===== src/rtl/gate_seq_pkg.sv =====
// +----------------------------------------------------------------------+
// | gate_seq_pkg: shared types and truth-table constants for the gate    |
// | vector sequencer and its expectation ROM.                            |
// | Rev 1.0                                                              |
// +----------------------------------------------------------------------+
`default_nettype none

package gate_seq_pkg;

  typedef enum logic [2:0] {
    IDLE   = 3'd0,
    DRIVE  = 3'd1,
    SETTLE = 3'd2,
    CHECK  = 3'd3,
    DONE   = 3'd4
  } seq_state_t;

  localparam int Y_AND  = 0;
  localparam int Y_OR   = 1;
  localparam int Y_NAND = 2;
  localparam int Y_NOR  = 3;
  localparam int Y_XOR  = 4;
  localparam int Y_XNOR = 5;
  localparam int Y_NOT  = 6;

  // Builds one truth-table row so the bit layout lives in a single place.
  function automatic logic [6:0] gate_truth(input logic a, input logic b);
    logic [6:0] v;
    v          = '0;
    v[Y_AND]   = a & b;
    v[Y_OR]    = a | b;
    v[Y_NAND]  = ~(a & b);
    v[Y_NOR]   = ~(a | b);
    v[Y_XOR]   = a ^ b;
    v[Y_XNOR]  = ~(a ^ b);
    v[Y_NOT]   = ~a;
    return v;
  endfunction

  // Indexed by {a,b}: 00->6C, 01->56, 10->16, 11->23.
  localparam logic [3:0][6:0] EXP_TT = {
    gate_truth(1'b1, 1'b1),
    gate_truth(1'b1, 1'b0),
    gate_truth(1'b0, 1'b1),
    gate_truth(1'b0, 1'b0)
  };

endpackage

`default_nettype wire


===== src/rtl/gate_expect_rom.sv =====
// +----------------------------------------------------------------------+
// | gate_expect_rom: combinational {a,b} index to expected gate response.|
// | Rev 1.0                                                              |
// +----------------------------------------------------------------------+
`default_nettype none

module gate_expect_rom
  import gate_seq_pkg::*;
(
  input  logic [1:0] idx,
  output logic [6:0] expected
);

  assign expected = EXP_TT[idx];

endmodule

`default_nettype wire


===== src/rtl/gate_vector_sequencer.sv =====
// +----------------------------------------------------------------------+
// | gate_vector_sequencer: sweeps {a,b} over the gate bank, checks the   |
// | response against the truth table and reports pass / error count.    |
// | Optional first-mismatch capture: GATE_SEQ_FIRST_FAIL_EN.             |
// | Rev 1.0                                                              |
// +----------------------------------------------------------------------+
`default_nettype none

module gate_vector_sequencer
  import gate_seq_pkg::*;
#(
  parameter int SETTLE_CYCLES = 2,
  parameter int NUM_PASSES    = 1,
  parameter int ERR_CNT_W     = 4
) (
  input  logic                 clk,
  input  logic                 rst_n,
  input  logic                 start,
  input  logic [6:0]           dut_y,
  output logic                 a,
  output logic                 b,
  output logic                 busy,
  output logic                 done,
  output logic                 pass,
  output logic [ERR_CNT_W-1:0] err_cnt
`ifdef GATE_SEQ_FIRST_FAIL_EN
  ,
  output logic [1:0]           first_fail_ab,
  output logic [6:0]           first_fail_vec,
  output logic                 first_fail_vld
`endif
);

  localparam int c_SC_W = (SETTLE_CYCLES > 1) ? $clog2(SETTLE_CYCLES) : 1;
  localparam int c_PC_W = (NUM_PASSES > 1) ? $clog2(NUM_PASSES) : 1;
  localparam logic [c_SC_W-1:0]    c_SETTLE_LOAD = c_SC_W'(SETTLE_CYCLES - 1);
  localparam logic [c_PC_W-1:0]    c_PASS_LAST   = c_PC_W'(NUM_PASSES - 1);
  localparam logic [ERR_CNT_W-1:0] c_ERR_MAX     = {ERR_CNT_W{1'b1}};

  seq_state_t            r_state;
  seq_state_t            w_next;
  logic [1:0]            r_idx;
  logic [c_PC_W-1:0]     r_pass_cnt;
  logic [c_SC_W-1:0]     r_settle;
  logic                  r_a;
  logic                  r_b;
  logic                  r_done;
  logic                  r_pass;
  logic [ERR_CNT_W-1:0]  r_err;
  logic [6:0]            w_exp;
  logic                  w_busy;
  logic                  w_launch;
  logic                  w_mismatch;
  logic                  w_last_vec;
  logic                  w_last_pass;
  logic                  w_settle_end;

`ifdef GATE_SEQ_FIRST_FAIL_EN
  logic [1:0]            r_ff_ab;
  logic [6:0]            r_ff_vec;
  logic                  r_ff_vld;
`endif

  gate_expect_rom u_rom (
    .idx      (r_idx),
    .expected (w_exp)
  );

  always_ff @(posedge clk or negedge rst_n) begin
    if (!rst_n) begin
      r_state <= IDLE;
    end else begin
      r_state <= w_next;
    end
  end

  always_comb begin
    w_next = r_state;
    case (r_state)
      IDLE:    if (start) w_next = DRIVE;
      DRIVE:   w_next = SETTLE;
      SETTLE:  if (w_settle_end) w_next = CHECK;
      CHECK:   w_next = (w_last_vec && w_last_pass) ? DONE : DRIVE;
      DONE:    w_next = IDLE;
      default: w_next = IDLE;
    endcase
  end

  // dut_y only matters through w_mismatch, which is gated to CHECK.
  always_comb begin
    w_busy       = (r_state != IDLE);
    w_launch     = (r_state == IDLE) && start;
    w_mismatch   = (r_state == CHECK) && (dut_y != w_exp);
    w_last_vec   = (r_idx == 2'd3);
    w_last_pass  = (r_pass_cnt == c_PASS_LAST);
    w_settle_end = (r_settle == '0);
  end

  always_ff @(posedge clk or negedge rst_n) begin
    if (!rst_n) begin
      r_a        <= 1'b0;
      r_b        <= 1'b0;
      r_done     <= 1'b0;
      r_pass     <= 1'b0;
      r_err      <= '0;
      r_idx      <= 2'd0;
      r_pass_cnt <= '0;
      r_settle   <= '0;
`ifdef GATE_SEQ_FIRST_FAIL_EN
      r_ff_ab    <= 2'd0;
      r_ff_vec   <= 7'd0;
      r_ff_vld   <= 1'b0;
`endif
    end else begin
      r_done <= (r_state == DONE);
      case (r_state)
        IDLE: begin
          r_a <= 1'b0;
          r_b <= 1'b0;
          if (w_launch) begin
            r_err      <= '0;
            r_pass     <= 1'b0;
            r_idx      <= 2'd0;
            r_pass_cnt <= '0;
`ifdef GATE_SEQ_FIRST_FAIL_EN
            r_ff_ab    <= 2'd0;
            r_ff_vec   <= 7'd0;
            r_ff_vld   <= 1'b0;
`endif
          end
        end
        DRIVE: begin
          r_a      <= r_idx[1];
          r_b      <= r_idx[0];
          r_settle <= c_SETTLE_LOAD;
        end
        SETTLE: begin
          if (!w_settle_end) r_settle <= r_settle - 1'b1;
        end
        CHECK: begin
          if (w_mismatch) begin
            if (r_err != c_ERR_MAX) r_err <= r_err + 1'b1;
`ifdef GATE_SEQ_FIRST_FAIL_EN
            if (!r_ff_vld) begin
              r_ff_ab  <= {r_a, r_b};
              r_ff_vec <= dut_y;
              r_ff_vld <= 1'b1;
            end
`endif
          end
          if (!w_last_vec) begin
            r_idx <= r_idx + 2'd1;
          end else if (!w_last_pass) begin
            r_idx      <= 2'd0;
            r_pass_cnt <= r_pass_cnt + 1'b1;
          end
        end
        DONE: begin
          // r_err already includes the final CHECK update here.
          r_pass <= (r_err == '0);
          r_a    <= 1'b0;
          r_b    <= 1'b0;
        end
        default: ;
      endcase
    end
  end

  assign a       = r_a;
  assign b       = r_b;
  assign busy    = w_busy;
  assign done    = r_done;
  assign pass    = r_pass;
  assign err_cnt = r_err;

`ifdef GATE_SEQ_FIRST_FAIL_EN
  assign first_fail_ab  = r_ff_ab;
  assign first_fail_vec = r_ff_vec;
  assign first_fail_vld = r_ff_vld;
`endif

endmodule

`default_nettype wire

===== config.mk =====
export PLATFORM = ihp-sg13g2
export DESIGN_NAME = gate_vector_sequencer
export DESIGN_NICKNAME = d
export VERILOG_FILES = /design/src/rtl/gate_seq_pkg.sv /design/src/rtl/gate_expect_rom.sv /design/src/rtl/gate_vector_sequencer.sv
export SDC_FILE = /design/constraint.sdc
export NUM_CORES = 1
export LEC_CHECK = 0
export BUFFER_PORTS_ARGS = -buffer_cell sg13g2_buf_2
export CORE_AREA = 18 18 81 84
export CTS_CLUSTER_SIZE = 8
export DETAILED_ROUTE_END_ITERATION = 16
export DIE_AREA = 0 0 99 102
export PLACE_DENSITY = 0.71
export SLEW_MARGIN = 20
export SYNTH_ARGS = -nofsm -noshare
export SYNTH_HDL_FRONTEND = slang
export SYNTH_SLANG_ARGS = --single-unit

===== constraint.sdc =====
create_clock -name clk -period 1 [get_ports clk]
set_input_delay 0.2 -clock clk [delete_from_list [all_inputs] [get_ports clk]]
set_output_delay 0.2 -clock clk [all_outputs]
set_load 0.1 [all_outputs]

==> metrics.md, run 1 <==
| Metric | Value |
|---|---|
| Status | finished with violations |
| Violated checks | setup timing |
| Crit Path Category | register to register |
| Grt ovf | 0 |
| LEAKAGE | 153.6 nW |
| CP max stage cell | nor4_2 |
| Total core area | 4010 um^2 |
| Post-synth cell types | 24 |
| TAP cells | 0 |
| Vias | 648 |
| Worst Setup SP | r_state[1] |
| Reg2reg path depth | 6 |
| Final Cycle Share | 1.003 |
| Critical Path RT | 1.04 ns |
| Worst vdd ir | 9.653 mV |
| Post-route setup slack | -0.003117 ns |
| Clock Skew | 0.003697 ns |
| Slew HR | 0.9124 |
| Starting Density | 0.3575 |
| RSZ-0062 raised after global routing | yes |
| Reg2reg end | err_cnt[1] |
| CTS root buf | buf_2 |
| Hold_buf cts | 0 |
| Max incr delay on CP | 0.22 ns |
| Max-Cap Viols | 0 |
| GPL Wtd Cong | 0.5094 |
| Post-route ant nets | 0 |
| PortBufs | 18 |
| Power Density | 1514 nW/um^2 |
| Metal3 wire len | 978 um |
| Max Clock Freq | 0.9969 GHz |
| Worst R2R Setup Slack | -0.003 ns |
| Crit-path cells | nor2b_2 > nand2_2 > nor4_2 > buf_1 > nor2_1 > nor3_1 |
| Crit path capture | err_cnt[1] |
| Drt first-iter violations | 71 |
| Syn. warnings | 1 |
| Final hold slack | 0.2640 ns |
| Flop and latch count out of synthesis | 14 |
| H-tree levels | 1 |
| Avg WL per Cell | 21.09 um |
| Fin. max-slew vios | 0 |
| Detailed-route wire length | 2468 um |
| Vias in the first global route | 657 |
| Die width | 99 um |
| Layout fillers | 265 |
| Routed vias/inst | 5.538 |
| Setup violations, final | 2 |
| Sequential share of the synthesized area | 0.4785 |
| Multi-input logic area | 578.8 um^2 |
| DRC | 0 |
| Cell area after synthesis | 1433 um^2 |
| Register area | 691.3 um^2 |
| Fin. Hold Viols | 0 |
| CTS tree | done |
| Most frequent cells in the layout | buf_2 (22), buf_1 (12), inv_1 (11), dfrbpq_1 (11), nor2_1 (7) |
| Clock Path Buffers | 2 |
| Crit path max fanout | 5 |
| WL Metal2 | 1443 um |
| Most used flip-flop cell after synthesis | dfrbpq_1 |
| Wire length on Metal4 | 45 um |
| DP Wirelength | 1927 um |
| WP depth | 6 |
| Clk sinks | 14 |
| First-pass GRT wire length | 3996 um |
| Area Overhead vs Synth | 13.80% |
| Die area | 10100 um^2 |
| Worst slew pin tran | 0.2197 ns |
| Initial antenna violation count | 0 |
| Critical path endpoint category | register |
| FP Rows | 17 |
| Clock Latency Late Sink | 0.17 ns |
| Crit path max-delay family | simple AND/OR/NAND/NOR gates |
| Total power | 2.469 mW |
| Clock transition at path regs | 0.07 ns |
| Total track usage | 0.03546 |
| CP bufs+invs | 1 |
| Total clock buffers created by CTS | 3 |
| Antenna diodes | 0 |
| Pre-CTS WS | -0.04165 ns |
| Worst EP arrival | 1.04 ns |
| Io pins | 19 |
| Minimum clock period | 1.003 ns |
| First-pass detailed-route iteration total | 4 |
| Worst R2R Start | r_state[1] |
| Hold/Removal Path Class | input pin to asynchronous set/reset pin |
| Commonest non-fill, non-tap cell in the layout | buf_2 |
| Nets@finish | 129 |
| Pin count of the biggest net entering global routing | 9 |
| Mapped Nets | 95 |
| Fraction of layout cells with a size suffix above 1 | 0.2650 |
| CP startpoint kind | register |
| Avg Cell Area, Syn | 16.86 um^2 |
| Die height | 102 um |
| Max-fanout violation count | 0 |
| Cell count after synthesis | 85 |
-- worst reg2reg max path, stage delays in order, from the launching register on --
cell and delay (ns):
dfrbpq_2 0.21, nor2b_2 0.13, nand2_2 0.08, nor4_2 0.22, buf_1 0.12, nor2_1 0.03, nor3_1 0.07
-- area by class of cell --
class                      count  area share
timing repair buffer          32      0.1680
multi-input combinational     57      0.3548
inverter                      11     0.03671
sequential                    14      0.4238
clock buffer                   3     0.01669
-- cells in the mapped netlist, types with 2 or more instances --
cell type / number / share of area
nand3_1: 5 / 0.032
inv_1: 11 / 0.042
buf_16: 2 / 0.063
nor2b_1: 6 / 0.038
o21ai_1: 6 / 0.038
nand3b_1: 4 / 0.035
nand2_1: 3 / 0.015
nor2_1: 7 / 0.035
and2_1: 2 / 0.013
dfrbpq_1: 14 / 0.48
nor3_1: 4 / 0.025
a21oi_1: 5 / 0.032
a22oi_1: 5 / 0.038
-- repair_timing --
item	4_1_cts	5_1_grt
hold endpoints to repair	0	0
setup buffers	2	4
endpoints found under the setup margin	3	5
gates resized for setup	1	3
cloned	0	0
pin swaps	3	6
-- cell families after synthesis --
kind of cell	share of synthesized area
simple gates	0.2595
compound gates	0.1176
flops	0.4785
buf+inv	0.1215
xor+xnor	0.01013
mux	0.01266
-- state kept, by name (all words and copies together) (netlist names) --
signal / cells
r_state: 3
r_idx: 2
pass: 1
r_settle: 1
err_cnt: 4
done: 1
a: 1
b: 1
-- layer usage --
layer,track usage,up-vias,part of all wire
Metal5,0,-,0
Metal4,0,0,0.018
Metal3,0.05128,10,0.40
Metal2,0.09497,269,0.58
Metal1,-,369,-
-- power by group --
part | total [mW] | switching [mW] | internal (mW)
Clock | 0.157 | 0.0965 | 0.0602
Sequential | 1.19 | 0.131 | 1.06
Combinational | 1.12 | 0.761 | 0.358
Total | 2.47 | 0.988 | 1.48
-- worst min-delay path by stage --
| stage | cells after the start | start | slack [ns] | end |
|---|---|---|---|---|
| floorplan | 2 | r_settle | 0.29 | r_settle |
| global placement | 2 | pass | 0.30 | pass |
| detailed placement | 2 | pass | 0.31 | pass |
| CTS | 1 | rst_n | 0.26 | done |
| global route | 1 | rst_n | 0.25 | done |
| finish | 1 | rst_n | 0.26 | done |
-- metrics by stage --
step             util  cell area [um^2]  setup TNS (ns)  cells
6_report       0.4068              1631       -0.005983    117
5_1_grt        0.4068              1631         -0.3696    117
4_1_cts        0.3973              1593               0    113
3_5_place_dp   0.3855              1546        -0.08589    108
3_3_place_gp   0.3855              1546       -0.005928    108
2_1_floorplan       -              1437        -0.01587     85
No activity file was read; power rests on OpenSTA's default activity.
==> run 2, diff against run 1 <==
--- a/config.mk
+++ b/config.mk
@@ -10,7 +10,7 @@
 export CTS_CLUSTER_SIZE = 8
 export DETAILED_ROUTE_END_ITERATION = 16
 export DIE_AREA = 0 0 99 102
-export PLACE_DENSITY = 0.71
+export PLACE_DENSITY_LB_ADDON = 0.3
 export SLEW_MARGIN = 20
 export SYNTH_ARGS = -nofsm -noshare
 export SYNTH_HDL_FRONTEND = slang
==> run 2 against run 1 <==
The run now ends clean; maximum frequency up 0.57%; final cell count decreased by 3.4%; first-iteration DRC count shrank 28%; register-to-register slack about the same; die area did not move; hold slack lost 0.012 ns; critical path depth is 1 lower; design area shrank 1.3%; wire length fell by 3.8%.
==> metrics.md, run 2 (synthesis gave the netlist of run 1 again) <==
| Metric | Value |
|---|---|
| Status | finished, final reports clean |
| Drt first-iter violations | 51 (-28%) |
| Initial antenna violation count | 0 (unchanged) |
| Clock Latency Late Sink | 0.18 ns (about the same) |
| TAP cells | 0 (unchanged) |
| Die area | 10100 um^2 (unchanged) |
| Max-fanout violation count | 0 (unchanged) |
| First-pass GRT wire length | 4039 um (+1.1%) |
| DP Wirelength | 1882 um (-2.3%) |
| CTS tree | done |
| Worst R2R Setup Slack | 0.003 ns (about the same) |
| TNS Setup | 0 ns (+0.005983 ns) |
| CP startpoint kind | register |
| Vias | 650 (+0.31%) |
| Minimum clock period | 0.9975 ns (-0.005646 ns) |
| Setup violations, final | 0 (-2) |
| Worst vdd ir | 12.37 mV (+28%) |
| Max Clock Freq | 1.003 GHz (+0.57%) |
| Power Density | 1534 nW/um^2 (+1.4%) |
| Die width | 99 um (unchanged) |
| Post-route ant nets | 0 (unchanged) |
| GPL Wtd Cong | 0.5254 (+3.1%) |
| Vias in the first global route | 670 (+2.0%) |
| Final core utilization | 0.4014 (-0.005430) |
| Worst R2R Start | r_state[1] |
| Detailed-route wire length | 2375 um (-3.8%) |
| Antenna diodes | 0 (unchanged) |
| Io pins | 19 (unchanged) |
| DRC | 0 (unchanged) |
| Grt ovf | 0 (unchanged) |
| Reg2reg end | err_cnt[2] |
| Worst slew pin tran | 0.2187 ns (-0.0009558 ns) |
| PortBufs | 18 (unchanged) |
| Critical Path RT | 1.07 ns (+0.03 ns) |
| Slew HR | 0.9128 (about the same) |
| Fraction of layout cells with a size suffix above 1 | 0.2655 (+0.0005295) |
| LEAKAGE | 154.2 nW (+0.38%) |
| Max-Cap Viols | 0 (unchanged) |
| Final Cycle Share | 0.9975 (-0.005646) |
| Total clock buffers created by CTS | 3 (unchanged) |
| Crit Path Category | register to register |
| Layout fillers | 264 (-0.38%) |
| First-pass detailed-route iteration total | 4 (unchanged) |
| Final hold slack | 0.2518 ns (-0.01226 ns) |
| Reg2reg path depth | 5 (-1) |
| Clock transition at path regs | 0.08 ns (about the same) |
| Commonest non-fill, non-tap cell in the layout | buf_2 |
| Worst EP arrival | 1.07 ns (+0.03 ns) |
| Die height | 102 um (unchanged) |
| Total core area | 4010 um^2 (unchanged) |
| Hold_buf cts | 0 (unchanged) |
| Area Overhead vs Synth | 12.28% |
| CTS root buf | buf_2 |
| Most frequent cells in the layout | buf_2 (21), inv_1 (11), dfrbpq_1 (11) |
| H-tree levels | 1 (unchanged) |
| Critical path endpoint category | register |
| Total track usage | 0.03609 (+0.0006258) |
| RSZ-0062 raised after global routing | yes |
| Max incr delay on CP | 0.23 ns (about the same) |
| Max reg flops | 4 (unchanged) |
| Pre-CTS WS | -0.03266 ns (+0.008988 ns) |
| Clk sinks | 14 (unchanged) |
| Clock Path Buffers | 2 (unchanged) |
| Hold/Removal Path Class | input pin to asynchronous set/reset pin |
| Fin. Hold Viols | 0 (unchanged) |
| Avg WL per Cell | 21.02 um (-0.36%) |
| CP max stage cell | nor4_2 |
| Crit-path cells | nor2b_2 > nand2_2 > nor4_2 > and4_1 > nor3_1 |
| Crit path max fanout | 5 (unchanged) |
| Nets@finish | 125 (-3.1%) |
| Routed vias/inst | 5.752 (+3.9%) |
| Fin. max-slew vios | 0 (unchanged) |
| Clock Skew | 0.005277 ns (+0.001581 ns) |
| Starting Density | 0.3575 (unchanged) |
| FP Rows | 17 (unchanged) |
| Pin count of the biggest net entering global routing | 9 (unchanged) |
| Post-route setup slack | 0.002529 ns (+0.005646 ns) |
run 2: cell count changes in the layout (fill, tap and decap cells not counted), sizes merged:
cell	previous run	this run
buf	35	31
run 2: through the flow:
step,std cells,power [mW],cell area [um^2]
CTS,110,2.437,1571
detailed placement,107,2.262,1539
global route,113,2.615,1609
global placement,107,2.248,1539
floorplan,85,2.145,1437
finish,113,2.469,1609
run 2: layer usage:
layer / wire length, um / global-route usage / share of wire
Metal5: 0 / 0 / 0
Metal4: 3 / 0 / 0.0013
Metal3: 999 / 0.04905 / 0.42
Metal2: 1372 / 0.1006 / 0.58
run 2: how the worst max path moves through the flow:
stage                     startpoint         end
after floorplan           r_state[1]  err_cnt[2]
after global placement      dut_y[2]  err_cnt[2]
after detailed placement    dut_y[4]  err_cnt[2]
after CTS                 r_state[1]  err_cnt[2]
after global routing      r_state[1]  err_cnt[3]
final                     r_state[1]  err_cnt[2]
run 2: final cells by class:
| type | count | area, um^2 | share of cell area |
|---|---|---|---|
| Sequential cell | 14 | 691.3 | 0.4295 |
| Multi-Input combinational cell | 57 | 578.8 | 0.3596 |
| Timing Repair Buffer | 28 | 252.2 | 0.1567 |
| Inverter | 11 | 59.88 | 0.03720 |
| Clock buffer | 3 | 27.22 | 0.01691 |
run 2: what timing repair did:
item,4_1_cts,5_1_grt
setup buffers,0,3
resized for setup,1,3
setup endpoints to repair,2,5
pin swaps,1,7
run 2: worst max-delay path, delay by kind of cell, from the launching register on:
family | cells | cell delay, ns
DFF | 1 | 0.21
and+or+nand+nor | 5 | 0.68
run 2: power breakdown:
| part | switching [mW] | internal (mW) | total [mW] |
|---|---|---|---|
| Sequential | 0.120 | 1.06 | 1.18 |
| Clock | 0.113 | 0.0606 | 0.173 |
| Combinational | 0.752 | 0.364 | 1.12 |
